===== config.mk =====
export PLATFORM = asap7
export DESIGN_NAME = nibble_reg_loader
export DESIGN_NICKNAME = d
export VERILOG_FILES = /design/src/rtl/loader_pkg.sv /design/src/rtl/loader_channel.sv /design/src/rtl/nibble_reg_loader.sv
export SDC_FILE = /design/constraint.sdc
export NUM_CORES = 1
export LEC_CHECK = 0
export BUFFER_PORTS_ARGS = -buffer_cell BUFx4_ASAP7_75t_R
export CORE_AREA = 1 1 13.6 13.8
export CORNER = TC
export CTS_CLUSTER_SIZE = 10
export DETAILED_ROUTE_END_ITERATION = 8
export DIE_AREA = 0 0 14.6 14.8
export PLACE_DENSITY = 0.8
export SYNTH_ARGS = -nofsm -noshare
export SYNTH_HDL_FRONTEND = slang
export SYNTH_SLANG_ARGS = --single-unit

===== constraint.sdc =====
# times in ps, capacitances in fF
create_clock -name clk -period 300 [get_ports clk]
set_clock_uncertainty 10 [all_clocks]
set_input_delay 30 -clock clk [delete_from_list [all_inputs] [get_ports clk]]
set_output_delay 30 -clock clk [all_outputs]
set_load 5 [all_outputs]

===== src/rtl/loader_pkg.sv =====
// rtl/loader_pkg.sv - shared widths and clear-mode decode for the nibble register loader
//
// Purpose : common default widths for the loader and the pin-level clear-mode
//           enum used by glue logic to build a per-channel clear mask.
// Contents: LOADER_DIN_W, LOADER_REG_W, clr_mode_e, clr_mode_to_mask()
package loader_pkg;

  localparam int LOADER_DIN_W = 4;
  localparam int LOADER_REG_W = 32;

  // Pin-level clear encodings decoded by top-level glue into clr_mask.
  typedef enum logic [1:0] {
    CLR_NONE = 2'd0,
    CLR_CH0  = 2'd1,
    CLR_CH1  = 2'd2,
    CLR_ALL  = 2'd3
  } clr_mode_e;

  // Returns a 32-bit mask; callers slice off the low NUM_CH bits.
  function automatic logic [31:0] clr_mode_to_mask(clr_mode_e mode);
    logic [31:0] mask;
    mask = '0;
    case (mode)
      CLR_CH0: mask = 32'h0000_0001;
      CLR_CH1: mask = 32'h0000_0002;
      CLR_ALL: mask = 32'hFFFF_FFFF;
      default: mask = '0;
    endcase
    return mask;
  endfunction

endpackage


===== src/rtl/loader_channel.sv =====
// rtl/loader_channel.sv - one channel: staging shift register, fill count, flags, shadow register
//
// Purpose : accumulates DIN_W-bit beats MSB-first into a REG_W-bit staging
//           register and moves it to the shadow register on commit when full.
// Ports   : clk_i, rst_i      clock, synchronous active-high reset
//           din_i             data beat
//           wr_i              beat addressed to this channel
//           commit_i          global commit strobe
//           clr_i             clear staging, count and ovf (highest priority)
//           shadow_o          committed register value
//           full_o            staging holds BEATS beats (combinational)
//           ovf_o             sticky dropped-beat flag
//           loaded_o          one-cycle pulse after a commit of this channel
module loader_channel
  import loader_pkg::*;
#(
  parameter int REG_W = LOADER_REG_W,
  parameter int DIN_W = LOADER_DIN_W
) (
  input  logic             clk_i,
  input  logic             rst_i,
  input  logic [DIN_W-1:0] din_i,
  input  logic             wr_i,
  input  logic             commit_i,
  input  logic             clr_i,
  output logic [REG_W-1:0] shadow_o,
  output logic             full_o,
  output logic             ovf_o,
  output logic             loaded_o
);

  localparam int BEATS = REG_W / DIN_W;
  localparam int CNT_W = $clog2(BEATS + 1);

  logic [REG_W-1:0] stage_q,  stage_d;
  logic [REG_W-1:0] shadow_q, shadow_d;
  logic [CNT_W-1:0] cnt_q,    cnt_d;
  logic             ovf_q,    ovf_d;
  logic             loaded_q, loaded_d;

  logic             full_w;
  logic             take_commit;
  logic [REG_W-1:0] stage_shift;

  assign full_w      = (cnt_q == CNT_W'(BEATS));
  assign take_commit = commit_i && full_w;
  // Written as a shift/or so the REG_W == DIN_W corner needs no special case.
  assign stage_shift = (stage_q << DIN_W) | REG_W'(din_i);

  always_comb begin
    stage_d  = stage_q;
    shadow_d = shadow_q;
    cnt_d    = cnt_q;
    ovf_d    = ovf_q;
    loaded_d = 1'b0;
    if (clr_i) begin
      // Clear wins over both a write and a commit to this channel.
      stage_d = '0;
      cnt_d   = '0;
      ovf_d   = 1'b0;
    end else begin
      if (take_commit) begin
        shadow_d = stage_q;
        cnt_d    = '0;
        loaded_d = 1'b1;
      end
      if (wr_i) begin
        if (full_w && !commit_i) begin
          ovf_d = 1'b1;
        end else begin
          // A beat landing on a committing channel starts the next fill.
          stage_d = stage_shift;
          cnt_d   = take_commit ? CNT_W'(1) : cnt_q + CNT_W'(1);
        end
      end
    end
  end

  always_ff @(posedge clk_i) begin
    if (rst_i) begin
      stage_q  <= '0;
      shadow_q <= '0;
      cnt_q    <= '0;
      ovf_q    <= 1'b0;
      loaded_q <= 1'b0;
    end else begin
      stage_q  <= stage_d;
      shadow_q <= shadow_d;
      cnt_q    <= cnt_d;
      ovf_q    <= ovf_d;
      loaded_q <= loaded_d;
    end
  end

  assign shadow_o = shadow_q;
  assign full_o   = full_w;
  assign ovf_o    = ovf_q;
  assign loaded_o = loaded_q;

endmodule


===== src/rtl/nibble_reg_loader.sv =====
// rtl/nibble_reg_loader.sv - multi-channel register loader fed from a narrow beat bus
//
// Purpose : decodes sel into per-channel write strobes and instantiates
//           NUM_CH loader_channel blocks sharing one commit strobe.
// Ports   : clk, rst          clock, synchronous active-high reset
//           din, sel          data beat and target channel
//           din_valid         beat strobe
//           commit            move every full staging register to regs_out
//           clr_mask          per-channel clear of staging, count and ovf
//           regs_out          shadow registers, channel c at [c*REG_W +: REG_W]
//           full, ovf, loaded per-channel status
module nibble_reg_loader
  import loader_pkg::*;
#(
  parameter int NUM_CH = 2,
  parameter int REG_W  = LOADER_REG_W,
  parameter int DIN_W  = LOADER_DIN_W,
  localparam int CH_W  = (NUM_CH > 1) ? $clog2(NUM_CH) : 1
) (
  input  logic                    clk,
  input  logic                    rst,
  input  logic [DIN_W-1:0]        din,
  input  logic [CH_W-1:0]         sel,
  input  logic                    din_valid,
  input  logic                    commit,
  input  logic [NUM_CH-1:0]       clr_mask,
  output logic [NUM_CH*REG_W-1:0] regs_out,
  output logic [NUM_CH-1:0]       full,
  output logic [NUM_CH-1:0]       ovf,
  output logic [NUM_CH-1:0]       loaded
);

  // sel values at or above NUM_CH match no channel, so those beats vanish.
  logic [NUM_CH-1:0] wr_w;

  for (genvar c = 0; c < NUM_CH; c++) begin : g_ch
    assign wr_w[c] = din_valid && (sel == CH_W'(c));

    loader_channel #(
      .REG_W (REG_W),
      .DIN_W (DIN_W)
    ) u_channel (
      .clk_i    (clk),
      .rst_i    (rst),
      .din_i    (din),
      .wr_i     (wr_w[c]),
      .commit_i (commit),
      .clr_i    (clr_mask[c]),
      .shadow_o (regs_out[c*REG_W +: REG_W]),
      .full_o   (full[c]),
      .ovf_o    (ovf[c]),
      .loaded_o (loaded[c])
    );
  end

endmodule


-- Word-level counts from Yosys, hierarchy flattened
Cells that the tools add are included.
- add/sub/neg operators: 2
- multipliers: 0
- divide/modulo/power cells: 0
- magnitude comparators: 0
- eq/ne operators: 2
- shifts and indexed selects: 0
- multiplexer cells: 10
- bitwise logic cells: 7
- reduce and logical (&&, ||, !) cells: 15
- operators by type and width (kind ; count):
    OR 32 x 4 -> 32 bit ; 2
    2-to-1 mux 4 bit ; 8
    AND reduction 2 bit ; 6
    adder 4 x 1 -> 4 bit (second input constant) ; 2
    == test 4 bit (second input constant) ; 2
    logical AND 1 bit ; 6
    NOT 1 bit ; 5
    OR reduction 2 bit ; 2
    2-to-1 mux 1 bit ; 2
    logical NOT 1 bit ; 1
- register bits after elaboration: 140
- bits in latches: 0
- RAM bits: 0
- ROM bits: 0
- output and inout bits: 70
- memories: 0

-- Logic depth before layout (Yosys ltp)
- depth after elaboration: 5
- mapped depth: 7

-- By module
From an unflattened synthesis, not the netlist that was laid out.
- cells, all modules: 636
- area total of the unflattened synthesis: 83.310 µm²
- modules (own cells, without submodules) (module ; times used ; cells each ; area an instance (µm²)):
    loader_channel at g_ch[1].u_channel ; 1 ; 317 ; 41.684
    loader_channel at g_ch[0].u_channel ; 1 ; 316 ; 41.334
    nibble_reg_loader ; 1 ; 3 ; 0.292

-- Worst setup path after synthesis
Ideal clock, no wire load.
- path kind: reg-to-reg
- from: reg g_ch[1].u_channel.cnt_q[1]
- to: reg g_ch[1].u_channel.stage_q[3]
- library setup time: 20.1 ps
- data arrival time: 213.6 ps
- data required time: 269.9 ps
- slack: 56.3 ps
- stages on the path, launching flop included: 7
- buffers on the path: 2
- path through: DFFHQNx1 > AND2x4 > AND4x1 > BUFx6f > BUFx3 > OR3x1 > OA211x2
- cells in the longest elaborated chain, start to end: 4
- ends and longest elaborated chain (item ; line ; source):
    from (decl) ; loader_channel.sv:37 ; logic [CNT_W-1:0] cnt_q, cnt_d;
    from (signal assigned) ; loader_channel.sv:89 ; cnt_q <= cnt_d;
    == test 4 bit ; loader_channel.sv:45 ; assign full_w = (cnt_q == CNT_W'(BEATS));
    logical AND 1 bit ; loader_channel.sv:68 ; if (full_w && !commit_i) begin
    NOT 1 bit (no source line) ; -- ;
    AND reduction 2 bit (no source line) ; -- ;
    to (signal assigned) ; loader_channel.sv:87 ; stage_q <= stage_d;
    to (decl) ; loader_channel.sv:35 ; logic [REG_W-1:0] stage_q, stage_d;
No other way between the ends.
A chain may end at the register's enable or synchronous reset.

-- Worst setup path after layout
- from: reg g_ch[0].u_channel.cnt_q[2]
- to: reg g_ch[0].u_channel.stage_q[31]
- cells in the longest elaborated chain, start to end: 4
- ends and longest elaborated chain (item ; line):
    from (decl) ; loader_channel.sv:37
    from (signal assigned) ; loader_channel.sv:89
    == test 4 bit ; loader_channel.sv:45
    logical AND 1 bit ; loader_channel.sv:68
    NOT 1 bit (no source line) ; --
    AND reduction 2 bit (no source line) ; --
    to (signal assigned) ; loader_channel.sv:87
    to (decl) ; loader_channel.sv:35
No other way between the ends.

==> results.sh <==
export IMPL_final_nets=673
export IMPL_fillers=714
export IMPL_outcome="finished, final reports clean"
export IMPL_htreeDepth=4
export IMPL_wire_per_inst_um=1.86
export IMPL_slowest_stage="AND4x1"
export IMPL_cp_start_kind="flip-flop"
export IMPL_reg2reg_to="g_ch[0].u_channel.stage_q[31]"
export IMPL_rsz0062_at_grt="no"
export IMPL_synth_fp_nets=598
export IMPL_wl_m2_um=548
export IMPL_fin_ws_ps=11.4
export IMPL_tightest_slew_ps=149
export IMPL_grt_max_degree=35
export IMPL_synth_xor_xnor_area_share_pct=0.563
export IMPL_setup_violations=0
export IMPL_whs_endpoint="g_ch[0].u_channel.cnt_q[1]"
export IMPL_final_cell_mix="DFFHQNx1, INVx1, BUFx4"
export IMPL_cp_max_fo=27
export IMPL_synthAdderAreaFrac_pct=0
export IMPL_clock_sinks=140
export IMPL_max_stage_delay_ps=64
export IMPL_die_h_um=14.8
export IMPL_drt_iter0_drc=146
export IMPL_vias=5294
export IMPL_syn_avg_cell_area_um2=0.146
export IMPL_powerDensity_mw_per_mm2=12500
export IMPL_leakage_nw=94.1
export IMPL_synth_area_um2=85.4
export IMPL_tns_ps=0
export IMPL_numCtsBuffers=17
export IMPL_synth_warnings=1
export IMPL_fmax_mhz=3470
export IMPL_worst_setup_hold_path_clk_slew_ps=14
export IMPL_fin_crit_ps=289
export IMPL_wl_um=1430
export IMPL_critPathCaptureType="flip-flop"
export IMPL_grt_ovfl_total=0
export IMPL_grt_pass1_vias=5146
export IMPL_crit_arrival_ps=349
export IMPL_path_class="flip-flop to flip-flop"
export IMPL_boundaryPins=81
export IMPL_final_common_cell="DFFHQNx1"
export IMPL_ys_seq_area_share_pct=47.8
export IMPL_core_area_um2=159
export IMPL_synth_comb_area_leader="compound AO/OA/AOI/OAI gates"
export IMPL_n_antenna_cell=0
export IMPL_synth_compound_area_share_pct=35.3
export IMPL_r2r_cells=5
export IMPL_r2r_slack_ps=11
export IMPL_hold_depth=4
export IMPL_drive_gt1_share_pct=34.0
export IMPL_syn_to_final_growth_pct=17.1
export IMPL_required_ps=361
export IMPL_cpLargestDelayFamily="simple AND/OR/NAND/NOR gates"
export IMPL_min_from="clr_mask[0]"
export IMPL_drv_cap=0
export IMPL_hold_viol_final=0
export IMPL_finalCritPeriodShare_pct=96.2
export IMPL_post_cts_resized=0
export IMPL_crit_buf_inv=1
export IMPL_viasPerCell=6.90
export IMPL_design_die_area_um2=216
export IMPL_hp_class="input port to flip-flop"
export IMPL_cts_tree="done"
export IMPL_synthCells=587
export IMPL_maxSlewViolCount=0
export IMPL_ant_nets=0
export IMPL_grt_pass1_wl_um=2370
export IMPL_start_util_pct=53.7
export IMPL_rr_startpoint="g_ch[0].u_channel.cnt_q[2]"
export IMPL_wl_m3_um=710
export IMPL_vdd_ir_drop_max_v=0.00370
export IMPL_synth_cell_types=28
export IMPL_core_rowCount=47
export IMPL_m4WireLength_um=125
export IMPL_insertion_delay_ps=83
export IMPL_maxSlewHeadroom_pct=53.4
export IMPL_synth_seq_cells=140
export IMPL_dp_hpwl_um=988
export IMPL_dr_pass1_iters=4
export IMPL_grtUsageTotal_pct=8.47
export IMPL_globalplace_congestion=0.534
export IMPL_drcViolationCount=0
export IMPL_hold_ws_ps=5.36
export IMPL_port_buffers=80
export IMPL_yosys_area_share_simple_pct=6.06
export IMPL_clk_path_buf_depth=2
export IMPL_dp_slack_ps=24.2
export IMPL_die_x_um=14.6
export IMPL_path_cells="AND2x2 -> AND4x1 -> BUFx3 -> OA21x2 -> AOI211x1"
export IMPL_clockRootBuffer="BUFx4"
[flip-flops by register name, indices dropped and copies added (netlist names)]
| name | flops |
|---|---|
| g_ch.u_channel.cnt_q | 8 |
| g_ch.u_channel.shadow_o | 64 |
| g_ch.u_channel.ovf_o | 2 |
| g_ch.u_channel.stage_q | 64 |
| g_ch.u_channel.loaded_o | 2 |
[layout make-up]
type	instances	area [um^2]	share of cell area, %
inverter	87	3.82	3.82
timing repair buffer	111	11.0	11.0
tap	94	2.74	2.74
clock inverter	1	0.0729	0.0729
multi-input combinational	305	35.8	35.8
sequential	140	40.8	40.8
clock buffer	29	5.72	5.72
[worst max-delay path by stage]
stage / startpoint / to / slack, ps / cells past startpoint
CTS: g_ch[0].u_channel.cnt_q[1] / full[0] / 9 / 3
floorplan: g_ch[1].u_channel.cnt_q[1] / g_ch[1].u_channel.stage_q[3] / 56 / 6
global placement: g_ch[0].u_channel.cnt_q[1] / g_ch[0].u_channel.stage_q[18] / 29 / 5
detailed placement: g_ch[0].u_channel.cnt_q[1] / g_ch[0].u_channel.stage_q[31] / 24 / 5
finish: g_ch[0].u_channel.cnt_q[2] / g_ch[0].u_channel.stage_q[31] / 11 / 5
global route: g_ch[0].u_channel.cnt_q[2] / full[0] / 4 / 3
[metal layers]
metal / vias up / part of all wire [%] / track usage [%]
M7: - / 0 / 0
M6: 0 / 0 / 0
M5: 0 / 3.2 / 2.73
M4: 58 / 8.7 / 3.47
M3: 253 / 50 / 16.8
M2: 2840 / 38 / 18.4
M1: 2143 / - / -
[per-stage QoR]
step                std cells  util [%]  cell area, um^2  total power [mW]
finish                    767      62.9              100              1.25
global route              767      62.9              100              1.27
CTS                       765      62.8             99.8              1.25
detailed placement        723      58.6             93.2             0.666
global placement          723      58.6             93.2             0.665
floorplan                 587         -             85.4             0.658
[where the power goes]
part           leakage [nW]  switching (mW)  internal (mW)
clock                  8.55           0.207          0.391
combinational          54.8          0.0415         0.0373
sequential             30.8         0.00746          0.566
total                  94.1           0.256          0.995
[tightest hold or removal path, delay by kind of cell]
family	cells	cell delay, ps
AND/OR/NAND/NOR	2	44
buffers and inverters	2	37
[cell usage after synthesis, drive strengths merged]
| master | number | area [um^2] |
|---|---|---|
| AND4 | 2 | 0.204 |
| OAI21 | 3 | 0.350 |
| NAND3 | 1 | 0.160 |
| BUF | 55 | 4.94 |
| AND3 | 7 | 0.612 |
| INV | 87 | 3.82 |
| XNOR2 | 2 | 0.321 |
| AO21 | 60 | 5.25 |
| OA211 | 14 | 1.63 |
| AND5 | 2 | 0.583 |
| XOR2 | 1 | 0.160 |
| OR5 | 3 | 0.350 |
| OA21 | 58 | 5.92 |
| AND2 | 6 | 0.583 |
| NAND2 | 10 | 0.875 |
| AOI211 | 58 | 10.1 |
| OR3 | 10 | 0.875 |
| AOI21 | 59 | 6.88 |
| NOR2 | 5 | 0.554 |
| DFFHQN | 140 | 40.8 |
| OR2 | 2 | 0.175 |
| OR4 | 2 | 0.204 |
[cell families after synthesis]
family / count (synthesis)
AO/OA/AOI/OAI: 252
XOR/XNOR: 3
buffers and inverters: 142
flip-flops: 140
AND/OR/NAND/NOR: 50
[what timing repair did]
item | CTS | global route
endpoints found under the hold margin | 39 | 1
endpoints found under the setup margin | 0 | 1
setup buffers | 0 | 1
hold buffers | 12 | 1
(Power assumes the default switching activity.)
